### src/rtl/cfg_reg_bank_if.sv
// cfg_reg_bank_if: request/response handshake bundle for cfg_reg_bank.
// The master modport is the controller side, and the slave modport is the register bank side.
interface cfg_reg_bank_if #(
   parameter int ADDR_WIDTH = 4,
   parameter int REG_WIDTH  = 8
);
   logic                  Req_Valid;
   logic                  Req_Ready;
   logic                  Req_Wr;
   logic [ADDR_WIDTH-1:0] Req_Addr;
   logic [REG_WIDTH-1:0]  Req_WrData;
   logic                  Rsp_Valid;
   logic                  Rsp_Ready;
   logic [REG_WIDTH-1:0]  Rsp_Data;
   logic                  Rsp_Err;

   modport master (
      output Req_Valid, Req_Wr, Req_Addr, Req_WrData, Rsp_Ready,
      input  Req_Ready, Rsp_Valid, Rsp_Data, Rsp_Err
   );

   modport slave (
      input  Req_Valid, Req_Wr, Req_Addr, Req_WrData, Rsp_Ready,
      output Req_Ready, Rsp_Valid, Rsp_Data, Rsp_Err
   );
endinterface

### src/rtl/cfg_reg_bank.sv
// cfg_reg_bank: parametrised configuration register bank with a valid/ready
// request/response handshake, read-only protection, error responses and
// change strobes for the exported registers.
// Optional feature: define REG_FILE_PARITY_EN to store a parity bit per
// register. The parity bit is checked on every read, and a failed check drives
// the sticky Parity_Err flag.
module cfg_reg_bank #(
   parameter int                                REG_WIDTH    = 8,
   parameter int                                ADDR_WIDTH   = 4,
   parameter int                                DEPTH        = 16,
   parameter int                                NUM_EXPORT   = 4,
   parameter logic [NUM_EXPORT*REG_WIDTH-1:0]   RESET_VALUES = {8'h00, 8'h81, 8'h00, 8'h00},
   parameter logic [DEPTH-1:0]                  RO_MASK      = '0
) (
   input  logic                             CLK,
   input  logic                             RST,
   cfg_reg_bank_if.slave                    bus,
   output logic [NUM_EXPORT*REG_WIDTH-1:0]  Cfg_Regs,
   output logic [NUM_EXPORT-1:0]            Cfg_Update,
   output logic                             Parity_Err
);

   typedef enum logic {IDLE, RESP} state_t;

   state_t                 state_q, state_d;
   logic                   req_ready;
   logic                   accept;
   logic [REG_WIDTH-1:0]   regs_q [DEPTH];
   logic [DEPTH-1:0]       sel;
   logic                   hit;
   logic                   ro;
   logic [REG_WIDTH-1:0]   rd_data;
   logic                   wr_ok;
   logic [REG_WIDTH-1:0]   rsp_data_d, rsp_data_q;
   logic                   rsp_err_d, rsp_err_q;
   logic [NUM_EXPORT-1:0]  upd_q;
`ifdef REG_FILE_PARITY_EN
   logic [DEPTH-1:0]       par_q;
   logic                   par_bad;
   logic                   perr_q;
`endif

   // Returns the reset value of register k; unexported registers reset to zero.
   function automatic logic [REG_WIDTH-1:0] rst_val(input int unsigned k);
      rst_val = '0;
      for (int unsigned j = 0; j < NUM_EXPORT; j++)
         if (j == k) rst_val = RESET_VALUES[j*REG_WIDTH +: REG_WIDTH];
   endfunction

   assign accept = bus.Req_Valid & req_ready;

   // State register of the handshake FSM.
   always_ff @(posedge CLK or negedge RST) begin
      if (!RST) state_q <= IDLE;
      else      state_q <= state_d;
   end

   // Next state: an accepted request always leaves a response pending.
   always_comb begin
      state_d = state_q;
      case (state_q)
         IDLE:    if (accept) state_d = RESP;
         RESP:    if (accept) state_d = RESP;
                  else if (bus.Rsp_Ready) state_d = IDLE;
         default: state_d = IDLE;
      endcase
   end

   // FSM outputs. Ready passes through from Rsp_Ready so that requests can run back to back.
   always_comb begin
      req_ready     = (state_q == IDLE) | bus.Rsp_Ready;
      bus.Req_Ready = req_ready;
      bus.Rsp_Valid = (state_q == RESP);
      bus.Rsp_Data  = rsp_data_q;
      bus.Rsp_Err   = rsp_err_q;
   end

   // Address decode, read mux and response formation.
   always_comb begin
      sel     = '0;
      hit     = 1'b0;
      ro      = 1'b0;
      rd_data = '0;
`ifdef REG_FILE_PARITY_EN
      par_bad = 1'b0;
`endif
      for (int unsigned i = 0; i < DEPTH; i++) begin
         if (bus.Req_Addr == ADDR_WIDTH'(i)) begin
            sel[i]  = 1'b1;
            hit     = 1'b1;
            ro      = RO_MASK[i];
            rd_data = regs_q[i];
`ifdef REG_FILE_PARITY_EN
            par_bad = ((^regs_q[i]) != par_q[i]);
`endif
         end
      end
      wr_ok      = accept & bus.Req_Wr & hit & ~ro;
      rsp_data_d = (hit & ~bus.Req_Wr) ? rd_data : '0;
      rsp_err_d  = ~hit | (bus.Req_Wr & ro);
`ifdef REG_FILE_PARITY_EN
      rsp_err_d  = rsp_err_d | (hit & ~bus.Req_Wr & par_bad);
`endif
   end

   // Response holding registers, which load only on acceptance.
   always_ff @(posedge CLK or negedge RST) begin
      if (!RST) begin
         rsp_data_q <= '0;
         rsp_err_q  <= 1'b0;
      end else if (accept) begin
         rsp_data_q <= rsp_data_d;
         rsp_err_q  <= rsp_err_d;
      end
   end

   // Register storage. It also holds the parity bits when the parity option is built in.
   always_ff @(posedge CLK or negedge RST) begin
      if (!RST) begin
         for (int unsigned i = 0; i < DEPTH; i++) begin
            regs_q[i] <= rst_val(i);
`ifdef REG_FILE_PARITY_EN
            par_q[i]  <= ^rst_val(i);
`endif
         end
      end else if (wr_ok) begin
         for (int unsigned i = 0; i < DEPTH; i++) begin
            if (sel[i]) begin
               regs_q[i] <= bus.Req_WrData;
`ifdef REG_FILE_PARITY_EN
               par_q[i]  <= ^bus.Req_WrData;
`endif
            end
         end
      end
   end

   // One-cycle change strobe per exported register that was successfully written.
   always_ff @(posedge CLK or negedge RST) begin
      if (!RST) upd_q <= '0;
      else      upd_q <= wr_ok ? sel[NUM_EXPORT-1:0] : '0;
   end

   assign Cfg_Update = upd_q;

   // Drive the live contents of the exported registers out of the bank.
   always_comb begin
      Cfg_Regs = '0;
      for (int unsigned k = 0; k < NUM_EXPORT; k++)
         Cfg_Regs[k*REG_WIDTH +: REG_WIDTH] = regs_q[k];
   end

`ifdef REG_FILE_PARITY_EN
   // Sticky parity fault. It is set by any accepted read whose parity check fails.
   always_ff @(posedge CLK or negedge RST) begin
      if (!RST)                                  perr_q <= 1'b0;
      else if (accept & ~bus.Req_Wr & hit & par_bad) perr_q <= 1'b1;
   end

   assign Parity_Err = perr_q;
`else
   assign Parity_Err = 1'b0;
`endif

endmodule

### src/flat_wrapper.sv
// flat-port wrapper written by rule: the top's interface ports become plain ports
module cfg_reg_bank_flat 
#(
   parameter int                                REG_WIDTH    = 8,
   parameter int                                ADDR_WIDTH   = 4,
   parameter int                                DEPTH        = 16,
   parameter int                                NUM_EXPORT   = 4,
   parameter logic [NUM_EXPORT*REG_WIDTH-1:0]   RESET_VALUES = {8'h00, 8'h81, 8'h00, 8'h00},
   parameter logic [DEPTH-1:0]                  RO_MASK      = '0
)
  (CLK, RST, Cfg_Regs, Cfg_Update, Parity_Err, bus_Req_Valid, bus_Req_Wr, bus_Req_Addr, bus_Req_WrData, bus_Rsp_Ready, bus_Req_Ready, bus_Rsp_Valid, bus_Rsp_Data, bus_Rsp_Err);
  cfg_reg_bank_if #(.ADDR_WIDTH(ADDR_WIDTH), .REG_WIDTH(REG_WIDTH)) bus_i ();
  input  logic CLK;
  input  logic RST;
  output logic [NUM_EXPORT*REG_WIDTH-1:0] Cfg_Regs;
  output logic [NUM_EXPORT-1:0] Cfg_Update;
  output logic Parity_Err;
  input wire logic [$bits(bus_i.Req_Valid)-1:0] bus_Req_Valid;
  input wire logic [$bits(bus_i.Req_Wr)-1:0] bus_Req_Wr;
  input wire logic [$bits(bus_i.Req_Addr)-1:0] bus_Req_Addr;
  input wire logic [$bits(bus_i.Req_WrData)-1:0] bus_Req_WrData;
  input wire logic [$bits(bus_i.Rsp_Ready)-1:0] bus_Rsp_Ready;
  output wire logic [$bits(bus_i.Req_Ready)-1:0] bus_Req_Ready;
  output wire logic [$bits(bus_i.Rsp_Valid)-1:0] bus_Rsp_Valid;
  output wire logic [$bits(bus_i.Rsp_Data)-1:0] bus_Rsp_Data;
  output wire logic [$bits(bus_i.Rsp_Err)-1:0] bus_Rsp_Err;
  assign bus_i.Req_Valid = bus_Req_Valid;
  assign bus_i.Req_Wr = bus_Req_Wr;
  assign bus_i.Req_Addr = bus_Req_Addr;
  assign bus_i.Req_WrData = bus_Req_WrData;
  assign bus_i.Rsp_Ready = bus_Rsp_Ready;
  assign bus_Req_Ready = bus_i.Req_Ready;
  assign bus_Rsp_Valid = bus_i.Rsp_Valid;
  assign bus_Rsp_Data = bus_i.Rsp_Data;
  assign bus_Rsp_Err = bus_i.Rsp_Err;
  cfg_reg_bank #(.REG_WIDTH(REG_WIDTH), .ADDR_WIDTH(ADDR_WIDTH), .DEPTH(DEPTH), .NUM_EXPORT(NUM_EXPORT), .RESET_VALUES(RESET_VALUES), .RO_MASK(RO_MASK)) u_core (.CLK(CLK), .RST(RST), .bus(bus_i), .Cfg_Regs(Cfg_Regs), .Cfg_Update(Cfg_Update), .Parity_Err(Parity_Err));
endmodule
### config.mk
export PLATFORM = ihp-sg13g2
export DESIGN_NAME = cfg_reg_bank_flat
export DESIGN_NICKNAME = d
export VERILOG_FILES = /design/src/rtl/cfg_reg_bank_if.sv /design/src/rtl/cfg_reg_bank.sv /design/src/flat_wrapper.sv
export SDC_FILE = /design/constraint.sdc
export NUM_CORES = 1
export LEC_CHECK = 0
export BUFFER_PORTS_ARGS = -buffer_cell sg13g2_buf_2
export CORE_ASPECT_RATIO = 0.8
export CORE_MARGIN = 22
export CORE_UTILIZATION = 43
export CTS_CLUSTER_SIZE = 8
export DETAILED_ROUTE_END_ITERATION = 7
export GPL_TIMING_DRIVEN = 0
export PLACE_DENSITY_LB_ADDON = 0.15
export SETUP_SLACK_MARGIN = 0.5
export SLEW_MARGIN = 10
export SYNTH_ARGS = -nofsm -noshare
export SYNTH_HDL_FRONTEND = slang
export SYNTH_SLANG_ARGS = --single-unit
### constraint.sdc
create_clock -name CLK -period 3.8 [get_ports CLK]
set_clock_uncertainty 0.15 [all_clocks]
set_input_delay 0.76 -clock CLK [delete_from_list [all_inputs] [get_ports CLK]]
set_output_delay 0.76 -clock CLK [all_outputs]
set_load 0.02 [all_outputs]
; Yosys cells after proc, flatten, opt, wreduce, memory -nomap -nowiden
; Cells that the tools add are included.
[word_totals]
ff_bits = 142
out_inout_bits = 48
word_cells = 113
[op_classes]
n_eq_ne = 15
muxes = 53
bitwise = 8
reduce_logical = 17
[ops]
columns = op, count
row1 = 2-to-1 mux 8 bit, 17
row2 = 2-to-1 mux 1 bit, 34
row3 = equality test 4 bit (second input constant), 8
row4 = AND reduction 2 bit, 16
row5 = equality test 4 x 3 -> 1 bit (second input constant), 4
row6 = equality test 4 x 2 -> 1 bit (second input constant), 2
row7 = bitwise AND 1 bit, 4
row8 = equality test 4 x 1 -> 1 bit (second input constant), 1
row9 = logical NOT 4 bit, 1
row10 = 2-to-1 mux 4 bit, 1
row11 = NOT 1 bit, 3
row12 = one-hot mux 1 bit (2 select lines), 1
row13 = OR 1 bit, 1

; Depth between registers and ports, before layout
; Gate-level depths: netlist (run 1).
[depth]
word_depth = 19
ltp_mapped = 8

; Worst setup path after synthesis (run 1)
; No wires, ideal clock.
[synth_path]
path_kind = input port to output port
startpoint = in bus_Rsp_Ready
endpoint = out bus_Req_Ready
t_arrival_ns = 0.909
path_slack_ns = 1.981
stages = 1
cell_sequence = nand2b_2
[synth_via]
elab_chain_len = 1
[synth_lines]
columns = element, line
row1 = "start, declared", flat_wrapper.sv:22  ; input wire logic [$bits(bus_i.Rsp_Ready)-1:0] bus_Rsp_Ready;
row2 = OR 1 bit, cfg_reg_bank.sv:71  ; req_ready = (state_q == IDLE) | bus.Rsp_Ready;
row3 = "end, declared", flat_wrapper.sv:23  ; output wire logic [$bits(bus_i.Req_Ready)-1:0] bus_Req_Ready;
; Every way passes these cells.

; Worst setup path in the final report (run 1)
[layout_path]
startpoint = in bus_Req_Addr[1]
endpoint = reg u_core.regs_q (netlist bit u_core.Cfg_Regs[27])
[layout_via]
elab_chain_len = 19
elab_cells_between_ends = 35
[layout_lines]
columns = element, line
row1 = "start, declared", flat_wrapper.sv:20  ; input wire logic [$bits(bus_i.Req_Addr)-1:0] bus_Req_Addr;
row2 = logical NOT 4 bit, cfg_reg_bank.sv:88  ; if (bus.Req_Addr == ADDR_WIDTH'(i)) begin
row3 = 2-to-1 mux 1 bit (16 in series), cfg_reg_bank.sv:88
row4 = bitwise AND 1 bit, cfg_reg_bank.sv:98  ; wr_ok = accept & bus.Req_Wr & hit & ~ro;
row5 = AND reduction 2 bit (no line) *, -
row6 = "end signal, assigned by index", cfg_reg_bank.sv:121  ; regs_q[i] <= rst_val(i);
row7 = "end signal, assigned by index", cfg_reg_bank.sv:129  ; regs_q[i] <= bus.Req_WrData;
row8 = "end, declared", cfg_reg_bank.sv:28  ; logic [REG_WIDTH-1:0] regs_q [DEPTH];
; Every way passes the cells marked *; elsewhere a longest branch is shown, timed or not.
; A chain may end at the register's enable or synchronous reset.

==> results of run 1 <==
-- per-layer routing --
layer / GRT usage [%] / vias up / wire length, µm
Metal3: 16.7 / 193 / 16000
Metal2: 22.2 / 2657 / 15700
Metal4: 0.0758 / 12 / 1310
Metal5: 0.0977 / - / 158
Metal1: - / 2574 / -
-- Yosys cell counts (9+ instances only) --
library cell	instances
nand2b_1	13
o21ai_1	14
nor2_1	23
inv_1	10
nand3_1	39
mux2_1	142
nand2_1	24
a22oi_1	26
nor2b_1	10
buf_4	9
buf_1	59
dfrbpq_1	141
a21oi_1	15
buf_2	19
a221oi_1	10
-- power by group through the flow --
stage	sequential, µW	combinational [µW]	clock (µW)
2_1_floorplan	2400	291	0
5_1_grt	2440	493	1890
3_5_place_dp	2430	454	0
6_report	2420	455	1820
3_3_place_gp	2440	431	0
4_1_cts	2420	457	1820
-- layout make-up --
cell class	instances	area, µm²
multi-input combinational	366	4760
fill	1549	13900
buffer	92	849
clock buffer	49	1500
tie	2	14.5
inverter	10	54.4
sequential	141	6910
clock inverter	13	70.8
timing repair buffer	107	867
-- cells by family after synthesis --
logic type | Yosys count | synth area share, %
AO/OA/AOI/OAI | 72 | 6.20
buffers and inverters | 102 | 7.19
flip-flops | 141 | 54.9
multiplexers | 143 | 20.8
other | 1 | 0.0577
AND/OR/NAND/NOR | 151 | 10.8
-- worst max-delay path: stages --
cell and delay, ps:
buf_4 70, buf_1 170, buf_4 170, buf_1 280
nand2_1 260, nor2_1 140, buf_8 110, buf_1 330
mux2_1 250
-- registers in the layout, indices dropped and copies added (netlist names) --
register and count:
u_core.bus.Rsp_Data 8, u_core.bus.Rsp_Valid 1, u_core.Cfg_Regs 32, u_core.Cfg_Update 4
u_core.regs_q 96
-- stage by stage --
stage | setup WS (ps) | std cells
3_5_place_dp | 987 | 718
4_1_cts | 1380 | 780
6_report | 1350 | 780
3_3_place_gp | 875 | 661
2_1_floorplan | 1980 | 611
5_1_grt | 1250 | 780
-- path summary, 6_finish.rpt --
kind	cells past startpoint	end	from	slack (ps)
max	9	u_core.Cfg_Regs[27]	bus_Req_Addr[1]	1350
min	2	u_core.bus.Rsp_Data[0]	u_core.bus.Rsp_Data[0]	150
max reg2reg	6	u_core.Cfg_Regs[27]	u_core.bus.Rsp_Valid	2110
min reg2reg	2	u_core.bus.Rsp_Data[0]	u_core.bus.Rsp_Data[0]	150
max in group asynchronous	5	u_core.regs_q[53]	RST	2210
min in group asynchronous	3	u_core.regs_q[8]	RST	780
==> flow_metrics.env, run 1 <==
export IMPL_status="finished, violations left"
export IMPL_violations="fanout limit"
export IMPL_worstPathRequired_ps=3900
export IMPL_ioPinCount=65
export IMPL_ys_types=30
export IMPL_fanout_violations=1
export IMPL_path_max_fanout=8
export IMPL_hold_viol=0
export IMPL_min_period_over_period_pct=64.5
export IMPL_final_setup_viol_count=0
export IMPL_path_class="in -> reg"
export IMPL_ys_flop_type="dfrbpq_1"
export IMPL_synth_area_top_cells="dfrbpq_1 55%, mux2_1 20%, buf_1 3.4%, nand3_1 2.8%, a22oi_1 2.2%"
export IMPL_worstSetupStartpointType="primary input"
export IMPL_syn2layout_area_growth_pct=19.5
export IMPL_worst_slew_pin_slew_ps=423
export IMPL_layout_common_cells="142 x mux2_1, 141 x dfrbpq_1, 116 x buf_1"
export IMPL_nets=786
export IMPL_ctsResizeCount=0
export IMPL_portBuffers=50
export IMPL_cts_buffer_depth=3
export IMPL_p_leak_uw=0.979
export IMPL_grt_use_total_pct=9.65
export IMPL_num_rows=40
export IMPL_cts_buffers=49
export IMPL_drt_wirelength_per_cell_um=42.6
export IMPL_netSwitchingPower_uw=880
export IMPL_ir_worst_vdd_mv=5.34
export IMPL_synth_top_cell_by_area="dfrbpq_1"
export IMPL_fp_dieH_um=197
export IMPL_tns_ps=0
export IMPL_die_w_um=235
export IMPL_nWellTaps=0
export IMPL_clkSinkCount=141
export IMPL_maxCapViolations=0
export IMPL_cp_end_kind="flip-flop"
export IMPL_hold_buffers=0
export IMPL_drv_slew=0
export IMPL_root_buffer="buf_8"
export IMPL_period_needed_ps=2450
export IMPL_first_global_vias=5768
export IMPL_ys_warn_count=1
export IMPL_ys_ff_latch=141
export IMPL_grt_pass1_wl_um=48000
export IMPL_whs_ps=148
export IMPL_drive_gt1_share_pct=17.7
export IMPL_fmax_mhz=408
export IMPL_ant_nets=0
export IMPL_dieArea_um2=46300
export IMPL_initial_core_util_pct=43.5
export IMPL_stdcell_area_um2=15000
export IMPL_p_sw_share_pct=18.8
export IMPL_drt_wl_total_um=33200
export IMPL_first_iter_violations=275
export IMPL_comb_power_share_pct=9.7
export IMPL_yosys_area_top_type_share_pct=54.9
export IMPL_htreeDepth=5
export IMPL_synth_cells=610
export IMPL_dr_pass1_iters=5
export IMPL_placed_area_um2=13500
export IMPL_power_density_nw_per_um2=312
export IMPL_core_area_um2=28900
export IMPL_rsz0062_at_grt="false"
export IMPL_cp_arrival_ps=2550
export IMPL_cts_setup_buffers=0
export IMPL_clk_latency_ps=380
export IMPL_tritoncts="done"
export IMPL_intPower_uw=3810
export IMPL_p_clk_share_pct=38.7
export IMPL_hold_path_class="reg -> reg"
export IMPL_yosysSeqAreaShare_pct=54.9
export IMPL_drc=0
export IMPL_path_clk_slew_ps=20
export IMPL_antenna_cells=0
export IMPL_overflow=0
export IMPL_syn_cell_area_um2=12600
export IMPL_antenna_found_initial=0
export IMPL_relSlewSlack_pct=83.1
export IMPL_vias=5436
export IMPL_final_common_cell="mux2_1"
export IMPL_power_uw=4690
export IMPL_via_per_inst=6.97
export IMPL_postLayoutCoreUtil_pct=52.0
export IMPL_grt_max_degree=17
export IMPL_routabilityCongestion=0.513
export IMPL_syn_avg_cell_area_um2=20.6
export IMPL_hpwl_um=24700
export IMPL_power_frac_seq_pct=51.6
No activity file was read; power rests on OpenSTA's default activity.
==> run 2: changes to the inputs <==
- ABC_AREA: default -> 1
- clock period: 3.8 -> 2.3 ns (I/O delays scaled with it)
==> run 2 against run 1 <==
Against the previous run: highest routed layer unchanged; largest power group unchanged; the flow still finishes with violations (fanout limit); sequential power grew 69%; clock power grew 64%; synthesized cell count grew 44%; critical path type unchanged; sequential cell count is the same; register-to-register slack lost 1500 ps.
==> flow_metrics.env, run 2 <==
export IMPL_wl_metal4_um=602
export IMPL_worstPathRequired_ps=2390
export IMPL_yosysSeqAreaShare_pct=53.2
export IMPL_cp_end_kind="flip-flop"
export IMPL_initial_core_util_pct=44.3
export IMPL_clk_latency_ps=370
export IMPL_grt_max_degree=17
export IMPL_drc=0
export IMPL_wl_metal3_um=17200
export IMPL_hold_buffers=0
export IMPL_core_area_um2=29300
export IMPL_routabilityCongestion=0.529
export IMPL_vias=6181
export IMPL_synth_commonest_cells="166 x nor2_1, 148 x nand2_1, 141 x dfrbpq_1"
export IMPL_synth_top_cell_by_area="dfrbpq_1"
export IMPL_relSlewSlack_pct=84.2
export IMPL_cts_buffers=49
export IMPL_ioPinCount=65
export IMPL_path_class="in -> reg"
export IMPL_drive_gt1_share_pct=16.5
export IMPL_wl_metal2_um=15100
export IMPL_final_setup_viol_count=0
export IMPL_antenna_cells=0
export IMPL_drv_slew=0
export IMPL_max_flop_register="u_core.regs_q"
export IMPL_synth_cells=876
export IMPL_period_needed_ps=1730
export IMPL_syn_avg_cell_area_um2=14.8
export IMPL_first_iter_violations=256
export IMPL_largest_reg_flops=96
export IMPL_layout_common_cells="166 x nor2_1, 148 x nand2_1, 141 x dfrbpq_1"
export IMPL_hold_path_depth=2
export IMPL_p_leak_uw=0.949
export IMPL_fmax_mhz=579
export IMPL_clkSinkCount=141
export IMPL_worst_slew_pin_slew_ps=397
export IMPL_power_density_nw_per_um2=513
export IMPL_rsz0062_at_grt="false"
export IMPL_postLayoutCoreUtil_pct=53.5
export IMPL_syn_cell_area_um2=13000
export IMPL_min_period_over_period_pct=75.1
export IMPL_tritoncts="done"
export IMPL_first_global_vias=6517
export IMPL_status="finished, violations left"
export IMPL_die_w_um=238
export IMPL_drt_wl_total_um=33000
export IMPL_tns_ps=0
export IMPL_htreeDepth=5
export IMPL_ys_flop_type="dfrbpq_1"
export IMPL_nets=1082
export IMPL_worstSetupStartpointType="primary input"
export IMPL_fp_dieH_um=199
export IMPL_grt_pass1_wl_um=48900
export IMPL_synth_area_top_cells="dfrbpq_1 53%, nor2_1 9.3%, nand2_1 8.3%, o21ai_1 5.3%, a21oi_1 3.6%"
export IMPL_overflow=0
export IMPL_dieArea_um2=47500
export IMPL_cts_buffer_depth=3
export IMPL_portBuffers=58
export IMPL_via_per_inst=5.74
export IMPL_ir_worst_vdd_mv=30.5
export IMPL_num_rows=40
export IMPL_root_buffer="buf_8"
export IMPL_hold_path_class="in -> reg"
export IMPL_grt_use_total_pct=9.38
export IMPL_nWellTaps=0
export IMPL_violations="fanout limit"
export IMPL_synth_most_common_cell="nor2_1"
export IMPL_ys_ff_latch=141
export IMPL_hold_viol=0
export IMPL_ant_nets=0
export IMPL_hpwl_um=25200
export IMPL_cp_arrival_ps=1820
export IMPL_drt_wirelength_per_cell_um=30.6
export IMPL_ys_types=23
export IMPL_path_clk_slew_ps=30
export IMPL_antenna_found_initial=0
export IMPL_maxCapViolations=0
export IMPL_reg2reg_depth=13
export IMPL_path_max_fanout=8
export IMPL_final_common_cell="nor2_1"
export IMPL_fanout_violations=1
export IMPL_yosys_area_top_type_share_pct=53.2
export IMPL_syn2layout_area_growth_pct=20.8
export IMPL_dr_pass1_iters=4
export IMPL_ys_warn_count=1
==> run 2: area by class of cell <==
class,count,area (µm²)
sequential,141,6910
clock buffer,49,1500
buffer,68,818
timing repair buffer,137,1120
clock inverter,13,70.8
tie,2,14.5
inverter,91,515
multi-input combinational,575,4730
fill,1704,13600
==> run 2: per-layer routing <==
metal / global-route usage (%) / share of wire, %
Metal4: 0.0936 / 1.8
Metal5: 0 / 0.19
Metal3: 17.3 / 52
Metal2: 20.5 / 46
==> run 2: kinds of logic (layout without fill, tap and decap cells) <==
kind of cell    Yosys count  in the layout  share of synthesized area, %
compound gates          128            128                          8.95
buf+inv                 159            358                          10.3
simple gates            447            447                          27.5
flops                   141            141                          53.2
other cells               1              2                        0.0559
==> run 2: metrics by stage <==
stage,hold slack [ps],cell area (µm²),total power [µW],worst slack [ps],std cells
after global routing,102,15700,8320,514,1076
after global placement,130,13500,5040,-392,935
final,119,15700,8050,573,1076
after CTS,94.7,15600,8050,512,1071
after detailed placement,132,14000,5070,-175,1000
after floorplan,118,13000,4700,772,877
==> run 2: worst max-delay path, cell delays in order <==
cell,delay (ps)
buf_2,90
inv_4,30
nand2_1,200
buf_4,150
buf_1,160
nor3_2,280
buf_8,150
buf_1,170
nand2_1,80
o21ai_1,40
==> run 2: path summary, 6_finish.rpt <==
path,start,end,slack (ps)
worst max-delay path,bus_Req_Addr[3],u_core.regs_q[83],570
worst min-delay path,bus_Req_Valid,u_core.bus.Rsp_Valid,120
worst max register to register,u_core.bus.Rsp_Valid,u_core.regs_q[62],600
worst min register to register,u_core.regs_q[0],u_core.regs_q[0],140
max in group asynchronous,RST,u_core.regs_q[19],960
min in group asynchronous,RST,u_core.regs_q[86],360
==> run 2: power breakdown <==
group	total (µW)	switching, µW	internal (µW)
combinational	964	543	421
sequential	4090	132	3960
clock	2990	915	2080
==> run 2: what timing repair did <==
action / 4_1_cts / 5_1_grt
setup endpoints to repair: 65 / 47
pin swaps: 8 / 2
resized for setup: 5 / 5
hold endpoints to repair: 0 / 0
setup buffers: 9 / 5
